### config.mk
export PLATFORM = asap7
export DESIGN_NAME = tm1638_frame_gen
export DESIGN_NICKNAME = d
export VERILOG_FILES = /design/src/rtl/tm1638_pkg.sv /design/src/rtl/tm1638_frame_gen.sv
export SDC_FILE = /design/constraint.sdc
export NUM_CORES = 1
export LEC_CHECK = 0
export BUFFER_PORTS_ARGS = -buffer_cell BUFx2_ASAP7_75t_R
export CAP_MARGIN = 20
export CORE_ASPECT_RATIO = 2
export CORE_MARGIN = 0.75
export CORE_UTILIZATION = 40
export CORNER = BC
export CTS_BUF_LIST = BUFx4_ASAP7_75t_R
export DETAILED_ROUTE_END_ITERATION = 16
export PLACE_DENSITY = 0.67
export SETUP_SLACK_MARGIN = 10.0
export SYNTH_ARGS = -nofsm -noshare
export SYNTH_HDL_FRONTEND = slang
export SYNTH_SLANG_ARGS = --single-unit
### constraint.sdc
# times in ps, capacitances in fF
create_clock -name i_Clk -period 270 [get_ports i_Clk]
set_clock_uncertainty 15 [all_clocks]
set_input_delay 54 -clock i_Clk [delete_from_list [all_inputs] [get_ports i_Clk]]
set_output_delay 54 -clock i_Clk [all_outputs]
set_load 10 [all_outputs]
### src/rtl/tm1638_pkg.sv
// Shared constants and state encoding for the TM1638 frame generator.
// A frame is two command words, sixteen display bytes, then display control.
package tm1638_pkg;

  localparam logic [7:0] CMD_DATA_AUTO = 8'h40;
  localparam logic [7:0] CMD_ADDR0     = 8'hC0;
  localparam logic [7:0] CMD_DISP_BASE = 8'h80;

  localparam int WORD_W      = 17;
  localparam int END_BIT     = 16;
  localparam int FRAME_WORDS = 19;

  typedef enum logic [1:0] {
    IDLE = 2'd0,
    PUSH = 2'd1,
    GAP  = 2'd2,
    DONE = 2'd3
  } fg_state_e;

endpackage

### src/rtl/tm1638_frame_gen.sv
// Turns a snapshotted display image into the 19-word TM1638 refresh stream
// and pushes it one word at a time into spi_fifo.
module tm1638_frame_gen
  import tm1638_pkg::*;
#(
  parameter bit INIT_ON_RESET = 1'b1,
  parameter int GAP_CYCLES    = 1
) (
  input  logic              i_Clk,
  input  logic              i_Rst,
  input  logic              i_Update,
  input  logic [63:0]       i_Segments,
  input  logic [7:0]        i_Leds,
  input  logic [2:0]        i_Brightness,
  input  logic              i_Display_On,
  input  logic              i_FIFO_Full,
  output logic              o_Data_Valid,
  output logic [WORD_W-1:0] o_Data,
  output logic              o_Busy,
  output logic              o_Done
);

  localparam int GW = (GAP_CYCLES > 1) ? $clog2(GAP_CYCLES) : 1;
  localparam logic [GW-1:0] GAP_LAST = GW'(GAP_CYCLES - 1);
  localparam logic [4:0]    LAST_CNT = 5'(FRAME_WORDS - 1);

  fg_state_e         state_q, state_d;
  logic [4:0]        cnt_q, cnt_d;
  logic [GW-1:0]     gap_q, gap_d;
  logic              pend_q, pend_d;
  logic              first_q, first_d;
  logic [63:0]       seg_q, seg_d;
  logic [7:0]        led_q, led_d;
  logic [2:0]        bri_q, bri_d;
  logic              on_q, on_d;
  logic              valid_q, valid_d;
  logic [WORD_W-1:0] data_q, data_d;
  logic              busy_q, busy_d;
  logic              done_q, done_d;

  logic [WORD_W-1:0] word;
  logic [4:0]        addr;
  logic [2:0]        digit;
  logic [7:0]        disp_byte;
  logic              start_req;

  // cnt 2..17 maps to display address 0..15; odd addresses carry one LED bit.
  always_comb begin
    word      = '0;
    addr      = cnt_q - 5'd2;
    digit     = addr[3:1];
    disp_byte = cnt_q[0] ? {7'b0, led_q[digit]} : seg_q[{digit, 3'b000} +: 8];
    if (cnt_q == 5'd0) begin
      word = {1'b1, 8'h00, CMD_DATA_AUTO};
    end else if (cnt_q == 5'd1) begin
      word = {1'b0, 8'h00, CMD_ADDR0};
    end else if (cnt_q == LAST_CNT) begin
      word = {1'b1, 8'h00, CMD_DISP_BASE | {4'b0, on_q, bri_q}};
    end else begin
      word = {(cnt_q == 5'd17), 8'h00, disp_byte};
    end
  end

  always_comb begin
    state_d   = state_q;
    cnt_d     = cnt_q;
    gap_d     = gap_q;
    pend_d    = pend_q;
    first_d   = 1'b0;
    seg_d     = seg_q;
    led_d     = led_q;
    bri_d     = bri_q;
    on_d      = on_q;
    valid_d   = 1'b0;
    data_d    = data_q;
    busy_d    = busy_q;
    done_d    = 1'b0;
    start_req = i_Update | pend_q | (INIT_ON_RESET & first_q);
    case (state_q)
      IDLE: begin
        if (start_req) begin
          seg_d   = i_Segments;
          led_d   = i_Leds;
          bri_d   = i_Brightness;
          on_d    = i_Display_On;
          busy_d  = 1'b1;
          pend_d  = 1'b0;
          cnt_d   = 5'd0;
          state_d = PUSH;
        end
      end
      PUSH: begin
        if (i_Update) pend_d = 1'b1;
        if (!i_FIFO_Full) begin
          valid_d = 1'b1;
          data_d  = word;
          gap_d   = '0;
          state_d = GAP;
        end
      end
      GAP: begin
        if (i_Update) pend_d = 1'b1;
        if (gap_q == GAP_LAST) begin
          if (cnt_q == LAST_CNT) begin
            state_d = DONE;
          end else begin
            cnt_d   = cnt_q + 5'd1;
            state_d = PUSH;
          end
        end else begin
          gap_d = gap_q + 1'b1;
        end
      end
      DONE: begin
        if (i_Update) pend_d = 1'b1;
        done_d  = 1'b1;
        busy_d  = 1'b0;
        cnt_d   = 5'd0;
        state_d = IDLE;
      end
      default: state_d = IDLE;
    endcase
  end

  always_ff @(posedge i_Clk or negedge i_Rst) begin
    if (!i_Rst) begin
      state_q <= IDLE;
      cnt_q   <= '0;
      gap_q   <= '0;
      pend_q  <= 1'b0;
      first_q <= 1'b1;
      seg_q   <= '0;
      led_q   <= '0;
      bri_q   <= '0;
      on_q    <= 1'b0;
      valid_q <= 1'b0;
      data_q  <= '0;
      busy_q  <= 1'b0;
      done_q  <= 1'b0;
    end else begin
      state_q <= state_d;
      cnt_q   <= cnt_d;
      gap_q   <= gap_d;
      pend_q  <= pend_d;
      first_q <= first_d;
      seg_q   <= seg_d;
      led_q   <= led_d;
      bri_q   <= bri_d;
      on_q    <= on_d;
      valid_q <= valid_d;
      data_q  <= data_d;
      busy_q  <= busy_d;
      done_q  <= done_d;
    end
  end

  assign o_Data_Valid = valid_q;
  assign o_Data       = data_q;
  assign o_Busy       = busy_q;
  assign o_Done       = done_q;

endmodule

Yosys cells after proc, flatten, opt, wreduce, memory -nomap -nowiden --
Cells that the tools add are included.
Storage, ports and cells: input port bits 80, output and inout port bits 20, bits in registers 106, logic and storage cells 71
Cells by class: muxes and demuxes 26, order comparisons 1, equality and inequality tests 11, reductions and logical operators 13, $add $sub $neg 3, shifts and indexed selects 1, bitwise gates (word level) 3
Operators with widths (count):
- 64-bit by 7-bit variable part select with 8-bit output | 1
- 17-bit 2-to-1 mux | 3
- 5-bit 2-to-1 mux | 3
- 5-bit one-hot mux with 3 select lines | 1
- 5-bit equality test, second input constant | 2
- 2-bit AND reduction | 5
- 1-bit 2-to-1 mux | 9
- 2-bit 2-to-1 mux | 4
- 8-bit 2-to-1 mux | 1
- 2-bit inequality test, second input constant | 4
- 2-bit one-hot mux with 4 select lines | 1
- 1-bit one-hot mux with 2 select lines | 3
- 5-bit by 1-bit adder with 5-bit output, second input constant | 1
- 5-bit by 1-bit equality test with 1-bit output, second input constant | 1
- 5-bit logical NOT | 1
- 2-bit equality test, second input constant | 2
- 3-bit by 4-bit < comparator with 1-bit output, second input constant | 1
- 4-bit AND reduction | 1
- 2-bit nonzero test | 2
- 4-bit by 2-bit subtractor with 4-bit output, second input constant | 1
- 1-bit binary-select mux with 3-bit select | 1
- 3-bit AND reduction | 1
- 3-bit nonzero test | 1
- 3-bit OR reduction | 1
- other kinds (6) | 7

Depth between registers and ports, before layout --
Gate-level depths: netlist of run 1.
depth after elaboration 7, depth in mapped cells 8

Worst setup path before layout of run 1 --
Ideal clock, no wire load.
kind register -> register, start point register cnt_q[1], end point register data_q[6], in the netlist o_Data[6], data arrival time 170.1 ps, period minus slack after synthesis 199.9 ps, library setup time 14.7 ps, data required time 240.3 ps, setup slack 70.1 ps, cell stages (with the launch flop) 7, cells stage by stage DFFASRHQNx1 INVx1 BUFx3 AO21x1 OA222x2 NOR3x1 OA31x2
On the way: cells in the longest elaborated chain, start to end 6, elaborated cells on any way between the ends 9, those cells by class add/sub (1); eq/ne (2); shift (1); mux (4); reduce/logical (1)
Ends and longest elaborated chain:
- start: declaration | RTL line tm1638_frame_gen.sv:28 | logic [4:0] cnt_q, cnt_d;
- start signal: assignment | RTL line tm1638_frame_gen.sv:142 | cnt_q <= cnt_d;
- 4-bit by 2-bit subtractor with 4-bit output | RTL line tm1638_frame_gen.sv:50 | addr = cnt_q - 5'd2;
- 64-bit by 7-bit variable part select with 8-bit output | RTL line tm1638_frame_gen.sv:52 | disp_byte = cnt_q[0] ? {7'b0, led_q[digit]} : seg_q[{digit, 3'b000} +: 8];
- 8-bit 2-to-1 mux | RTL line tm1638_frame_gen.sv:52
- 17-bit 2-to-1 mux | RTL line tm1638_frame_gen.sv:57 | end else if (cnt_q == LAST_CNT) begin
- 17-bit 2-to-1 mux | RTL line tm1638_frame_gen.sv:55 | end else if (cnt_q == 5'd1) begin
- 17-bit 2-to-1 mux (*) | RTL line tm1638_frame_gen.sv:53 | if (cnt_q == 5'd0) begin
- end signal: assignment | RTL line tm1638_frame_gen.sv:151 | data_q <= data_d;
- end: declaration | RTL line tm1638_frame_gen.sv:37 | logic [WORD_W-1:0] data_q, data_d;
Every way passes the cells marked *; elsewhere a longest branch is shown, timed or not. A chain may end at the register's enable or synchronous reset.

Worst setup path after layout of run 1 --
start point register cnt_q[2], end point register data_q[16], in the netlist o_Data[16]
On the way: cells in the longest elaborated chain, start to end 4, elaborated cells on any way between the ends 7, those cells by class eq/ne (3); mux (3); reduce/logical (1)
Ends and longest elaborated chain (RTL line):
- 5-bit equality test, on equally long branches | tm1638_frame_gen.sv:60, tm1638_frame_gen.sv:57
- 17-bit 2-to-1 mux | tm1638_frame_gen.sv:57
- 17-bit 2-to-1 mux | tm1638_frame_gen.sv:55
- 17-bit 2-to-1 mux (*) | tm1638_frame_gen.sv:53
Marks and branches as above.

==> metrics.txt, run 1 <==
endpoint type of the worst setup path register; count leader, synth AO21x1; routed wire length per instance 1.78 um; via count 5,352; Yosys warning total 1; CTS H-tree depth 3; largest area contributor in the netlist DFFASRHQNx1; Core ar. 180 sq um; Yosys cell types 34; maximum vdd drop 7.80 mV; final non-filler cell total 875; P per Cell Area 25,900 mW/mm^2; Worst-path clk slew 23 ps; post-synthesis cell count 496; Seq cells post-synth 97; top cells by area, synth DFFASRHQNx1 51%, AO21x1 12%, NOR2x1 7.8%; Post-synth top cells 101 x AO21x1, 97 x DFFASRHQNx1, 65 x NOR2x1; Worst Hold Class in2reg; CP Class reg2reg; Synth top area share 50.7%; Die Ht 20.5 um; antenna cells 0; first-pass GRT wire length 2.49 mm; Max Clock Freq 4.31 GHz; Slew Limit Headroom 67.1%; CP max FO 12; setup ws final 38.0 ps; RSZ-0062 raised after global routing no; CTS Root Cell BUFx4; Tmin final 232 ps; M2 Routed Length 510 um; die area 226 sq um; # IOs 100; M4 wire length 106 um; Max-cap violations 0; vias per std cell 6.12; largest net degree at the start of global routing 59; syn avg cell area 0.146 sq um; drt pass-1 iters 4; Slew @ Worst Pin 105 ps; final WL 1.55 mm; gr ovfl total 0; vias in the first global route 5,268; dpl cells 804; Cell Area, Placed 85.8 sq um; fin crit share 85.9%; Area Growth Syn to Fin 26.0%; initial core utilization 40.3%; worst-case hold slack 3.09 ps; DR iter-0 viols 129; Async SR Flop Fraction 100%; PortBufs 91; final setup fails 0; Layout Nets 810; status complete, no violations; clk sinks 97; WL M3 856 um; final hold vios 0; detailed placement HPWL 1.18 mm; Setup Fix Bufs, Post-CTS 0; crit path DAT 255 ps; share of cells above drive strength 1 32.4%; setup TNS 0 ps; CTS Buffer Depth 2; number of routed nets with antenna violations 0; fin util 50.8%; TritonCTS buffer count 9; Startpoint Class register; CTS tree done; post-route design area 91.3 sq um; Max Transition Viols Final 0; FP Rows 70; synthesized cell area 72.5 sq um; total power 2.37 mW; global-route usage over all layers 8.54%; Req. time, crit path 293 ps; Placer Congestion 0.606; part of the Yosys area used for sequential elements 50.7%; DRC viols 0; top_reg_cell synth DFFASRHQNx1; pre-CTS WS 41.7 ps; worst skew pair latency 50 ps; LEAKAGE 41.4 nW; Die W 11.0 um; slack of the worst reg-to-reg path 38 ps
critical path: stages (launching register included):
cell and delay, ps:
DFFASRHQNx1 70, INVx2 26, OR4x1 43, NAND2x1 27, OA211x2 26, AO21x1 11
per-layer routing:
layer	GRT usage, %	part of all wire [%]
M2	17.2	33
M3	18.7	55
M4	1.68	6.8
M5	3.96	5.1
M6	0	0
M7	0	0
layout make-up:
type                            count  area, sq um
Tap cell                          140         4.08
Timing Repair Buffer              163         12.5
Inverter                           46         2.07
Tie cell                          106         4.64
Multi-Input combinational cell    307         29.8
Clock inverter                      6        0.437
Clock buffer                       10         1.02
Fill cell                         973         88.3
Sequential cell                    97         36.8
cell families after synthesis:
group	count (synthesis)	share of synthesized area [%]
other	2	0.121
AO/OA/AOI/OAI	149	21.5
buffers and inverters	90	8.01
AND/OR/NAND/NOR	157	19.4
flip-flops	97	50.7
XOR/XNOR	1	0.221
registers in the layout (all words and copies together), names as in the netlist:
name	cells
led_q	8
o_Busy	1
cnt_q	5
on_q	1
first_q	1
state_q	2
o_Data	9
o_Done	1
bri_q	3
pend_q	1
o_Data_Valid	1
seg_q	64
report_power, final:
group	switching, mW	total, mW	internal [mW]
combinational	0.552	1.06	0.513
sequential	0.166	1.02	0.853
clock	0.184	0.283	0.0996
layout by cell type, fill, tap and decap left out, drive strengths merged, types with 4 or more instances in the layout:
cell,instances
AND2,17
AND3,27
AND4,10
AO21,101
AOI21,4
BUF,173
DFFASRHQN,97
INV,52
NAND2,18
NOR2,65
OA21,4
OA211,15
OA222,8
OA31,4
OAI21,4
OR3,10
TIEHI,97
TIELO,9
what timing repair did:
| action | in CTS | in global routing |
|---|---|---|
| endpoints found under the hold margin | 63 | 5 |
| resized for setup | 0 | 0 |
| hold buffers | 50 | 5 |
| setup endpoints to repair | 0 | 0 |
final timing paths:
| path | start | to | cells past startpoint |
|---|---|---|---|
| max | cnt_q[2] | o_Data[16] | 5 |
| min | i_Segments[53] | seg_q[53] | 2 |
| max reg2reg | cnt_q[2] | o_Data[16] | 5 |
| min reg2reg | o_Busy | o_Busy | 1 |
| max in group asynchronous | i_Rst | seg_q[13] | 3 |
| min in group asynchronous | i_Rst | bri_q[1] | 2 |
(Power assumes the default switching activity.)
==> run 2, diff against run 1 <==
--- a/config.mk
+++ b/config.mk
@@ -13,7 +13,7 @@
 export CORNER = BC
 export CTS_BUF_LIST = BUFx4_ASAP7_75t_R
 export DETAILED_ROUTE_END_ITERATION = 16
-export PLACE_DENSITY = 0.67
+export PLACE_DENSITY = 0.59
 export SETUP_SLACK_MARGIN = 10.0
 export SYNTH_ARGS = -nofsm -noshare
 export SYNTH_HDL_FRONTEND = slang
==> metrics.txt, run 2 (same netlist as run 1, synthesis figures left out) <==
Startpoint Class register; TritonCTS buffer count 9; Max Clock Freq 4.26 GHz; Placer Congestion 0.606; total power 2.37 mW; number of routed nets with antenna violations 0; share of cells above drive strength 1 32.8%; Req. time, crit path 291 ps; largest net degree at the start of global routing 65; clk sinks 97; setup ws final 35.4 ps; crit path DAT 256 ps; most frequent cells in the layout 148 x BUFx2, 101 x AO21x1, 97 x DFFASRHQNx1, 97 x TIEHIx1, 65 x NOR2x1; first-pass GRT wire length 2.53 mm; PortBufs 91; Tmin final 235 ps; maximum vdd drop 5.57 mV; global-route usage over all layers 8.85%; fillcell total 995; routed wire length per instance 1.83 um; Worst Hold Class in2reg; WL M3 895 um; Area Growth Syn to Fin 26.5%; CP Class reg2reg; FP Rows 70; CTS Buffer Depth 2; detailed placement HPWL 1.24 mm; Max Transition Viols Final 0; max FFs per register 64; CTS tree done; CTS H-tree depth 3; Max-cap violations 0; die area 226 sq um; most common cell after layout, fill and taps aside BUFx2; status complete, no violations; M2 Routed Length 546 um; worst skew pair latency 50 ps; gr ovfl total 0; M4 wire length 94 um; endpoint type of the worst setup path register; via count 5,294; LEAKAGE 41.9 nW; Die W 11.0 um; combinational fraction of design power 45.0%; antenna cells 0; Clock Power Share 11.6%; final WL 1.61 mm; pre-CTS WS 43.1 ps; vias in the first global route 5,093; DR iter-0 viols 174; Core ar. 180 sq um; Slew Limit Headroom 61.7%; Flop pwr share 43.4%; # IOs 100; initial core utilization 40.3%; P per Cell Area 25,900 mW/mm^2; RSZ-0062 raised after global routing no; Net Sw Power 0.912 mW; fin crit share 86.9%; final hold vios 0; Worst-path clk slew 22 ps; P_int 1.46 mW; Reg with most FFs seg_q; DRC viols 0; CP max FO 22; Slew @ Worst Pin 122 ps; setup TNS 0 ps; drt pass-1 iters 4; vias per std cell 6.02; final setup fails 0; Sw Ratio 38.5%; Layout Nets 815; CTS Root Cell BUFx4; Die Ht 20.5 um
## run 2: changes by cell type in the layout (fill, tap and decap cells not counted), sizes merged
cell	delta
BUF	+4
INV	+1
## run 2: final timing paths
| kind | from | to | slack [ps] | cells after the start |
|---|---|---|---|---|
| max in group asynchronous | i_Rst | first_q | 157 | 3 |
| hold reg to reg | o_Busy | o_Busy | 24 | 1 |
| setup reg to reg | state_q[0] | seg_q[60] | 35 | 6 |
| hold / removal | i_Update | pend_q | 4 | 2 |
| setup / recovery | state_q[0] | seg_q[60] | 35 | 6 |
| min in group asynchronous | i_Rst | seg_q[10] | 11 | 3 |
## run 2: power groups by stage
stage,clock network [mW],logic [mW],registers [mW]
2_1_floorplan,0,0.918,1.01
3_3_place_gp,0,1.04,1.05
3_5_place_dp,0,1.05,1.05
4_1_cts,0.281,1.07,1.03
5_1_grt,0.296,1.11,1.04
6_report,0.275,1.07,1.03
## run 2: final cells by class
class	count	area [sq um]	share of cell area [%]
sequential	97	36.8	40.1
multi-input combinational	307	29.8	32.5
timing repair buffer	168	12.9	14.1
tie	106	4.64	5.06
tap	140	4.08	4.45
inverter	46	2.07	2.26
clock buffer	9	0.919	1.00
clock inverter	7	0.481	0.525
## run 2: stage by stage
stage | hold WS, ps | utilization (%) | area [sq um] | std cells
4_1_cts | 0.423 | 50.9 | 91.4 | 877
3_3_place_gp | 23.4 | 47.9 | 86.1 | 807
2_1_floorplan | 13.2 | - | 77.0 | 600
6_report | 3.89 | 51.0 | 91.6 | 880
3_5_place_dp | 23.7 | 47.9 | 86.1 | 807
5_1_grt | 0.680 | 51.0 | 91.6 | 880
## run 2: critical path: stages, from the launching register on
cell	delay [ps]
DFFASRHQNx1	63
NAND2x1	25
INVx2	11
AND2x2	36
BUFx6f	32
NOR2x1	11
AO21x1	13
## run 2: layer usage
layer	share of wire (%)	vias up	global-route usage, %
M7	0	-	0
M6	0	0	0
M5	4.7	0	3.77
M4	5.8	75	2.16
M3	56	280	19.7
M2	34	2886	17.4
M1	-	2053	-
## run 2: repair_timing
action,4_1_cts,5_1_grt
hold buffers,54,3
endpoints found under the hold margin,54,3
gates resized for setup,0,0
setup buffers,0,0
==> run 3, diff against run 2 <==
--- a/config.mk
+++ b/config.mk
@@ -15,6 +15,7 @@
 export DETAILED_ROUTE_END_ITERATION = 16
 export PLACE_DENSITY = 0.59
 export SETUP_SLACK_MARGIN = 10.0
+export SLEW_MARGIN = 20
 export SYNTH_ARGS = -nofsm -noshare
 export SYNTH_HDL_FRONTEND = slang
 export SYNTH_SLANG_ARGS = --single-unit
==> constraint.sdc (replaced) <==
# times in ps, capacitances in fF
create_clock -name i_Clk -period 260 [get_ports i_Clk]
set_clock_uncertainty 15 [all_clocks]
set_input_delay 52 -clock i_Clk [delete_from_list [all_inputs] [get_ports i_Clk]]
set_output_delay 52 -clock i_Clk [all_outputs]
set_load 2 [all_outputs]
==> metrics.txt, run 3 (same netlist as run 1, synthesis figures left out) <==
Worst Hold Class in2reg; most common cell after layout, fill and taps aside BUFx2; clk sinks 97; status complete, no violations; Reg with most FFs seg_q; dpl cells 804; worst skew pair latency 50 ps; maximum vdd drop 5.31 mV; Reg area 36.8 sq um; detailed placement HPWL 1.30 mm; Slew @ Worst Pin 89.7 ps; via count 5,295; initial core utilization 40.3%; Layout Nets 812; DRC viols 0; final hold vios 0; most frequent cells in the layout 148 x BUFx2, 101 x AO21x1, 97 x DFFASRHQNx1, 97 x TIEHIx1, 65 x NOR2x1; FP Rows 70; first-pass GRT wire length 2.61 mm; fillcell total 987; CP max FO 26; Slew Limit Headroom 72.0%; Req. time, crit path 290 ps; Multi-input gate area 29.8 sq um; LEAKAGE 41.5 nW; Area Growth Syn to Fin 26.1%; fin crit share 86.3%; M2 Use GR 18.1%; CTS Root Cell BUFx4; Max Transition Viols Final 0; gr ovfl total 0; slack of the worst reg-to-reg path 36 ps; Placer Congestion 0.599; Tmin final 224 ps; final WL 1.67 mm; routed wire length per instance 1.90 um; Max-cap violations 0; final non-filler cell total 877; global-route usage over all layers 9.12%; endpoint type of the worst setup path register; hold_sp i_Update; M3 Resource Use GR 20.5%; M4 Use GR 1.96%; vias per std cell 6.04; Worst Hold Endpoint pend_q; # IOs 100; Critical R2R Launch cnt_q[2]; Worst-path clk slew 21 ps; number of routed nets with antenna violations 0; crit path DAT 254 ps; Startpoint Class register; r2r endpoint o_Data[1]; Core ar. 180 sq um; max FFs per register 64; Setup Fix Bufs, Post-CTS 0; TritonCTS buffer count 9; setup TNS 0 ps; CP Class reg2reg; gr busiest metal M3; share of cells above drive strength 1 32.6%; Resized Gates After CTS 0; CTS tree done; final setup fails 0; die area 226 sq um; drt pass-1 iters 4; vias in the first global route 5,156; PortBufs 91; antenna cells 0; RSZ-0062 raised after global routing no; Die W 11.0 um; P per Cell Area 26,100 mW/mm^2; reg2reg path depth 5; CTS H-tree depth 3; CTS Buffer Depth 2; Max Clock Freq 4.46 GHz; Die Ht 20.5 um; DR iter-0 viols 137; largest net degree at the start of global routing 52; Hold Path Depth 2
-- run 3: layout make-up --
class | count | area share (%)
flip-flops and latches | 97 | 40.2
multi-input cells | 307 | 32.6
repair buffers | 165 | 13.8
tie cells | 106 | 5.08
well taps | 140 | 4.47
inverters | 46 | 2.27
clock buffers | 11 | 1.23
clock inverters | 5 | 0.335
-- run 3: critical path: stages (launching register included) --
cell	delay, ps
DFFASRHQNx1	51
BUFx3	32
AND4x1	45
AOI21x1	18
AND2x2	24
AO222x2	27
-- run 3: worst max path at each step --
stage                          start        end  depth (start not counted)
after CTS                   cnt_q[2]  o_Data[2]                          5
after detailed placement    cnt_q[2]  o_Data[1]                          5
after global placement    state_q[1]  o_Data[2]                          5
after global routing        cnt_q[2]  o_Data[1]                          5
after floorplan             cnt_q[1]  o_Data[6]                          6
final                       cnt_q[2]  o_Data[1]                          5
-- run 3: metal layers --
layer  vias up  share of wire (%)  wire [um]
M1        2047                  -          -
M4          68                5.2         86
M6           0                  0          0
M2        2932                 34        574
M5           2                4.7         78
M3         246                 56        925
M7           -                  0          0
-- run 3: metrics by stage --
stage               util, %  hold slack [ps]  worst slack (ps)  power [mW]  instance area, sq um
finish                 50.9             3.41              35.5        2.39                  91.4
global route           50.9             2.04              29.8        2.46                  91.4
CTS                    50.8            0.357              39.6        2.40                  91.3
detailed placement     47.8             24.1              44.6        2.09                  85.8
global placement       47.8             23.3              45.4        2.08                  85.8
floorplan                 -             11.2              60.1        1.92                  77.0
-- run 3: what timing repair did --
item / in CTS / in global routing
hold buffers: 56 / 1
endpoints found under the setup margin: 0 / 0
hold endpoints to repair: 66 / 1
-- run 3: power by group --
| group | total (mW) | switching [mW] | internal (mW) | leakage [nW] |
|---|---|---|---|---|
| Sequential | 1.08 | 0.192 | 0.886 | 11.0 |
| Combinational | 1.02 | 0.493 | 0.525 | 29.4 |
| Clock | 0.289 | 0.181 | 0.108 | 1.02 |
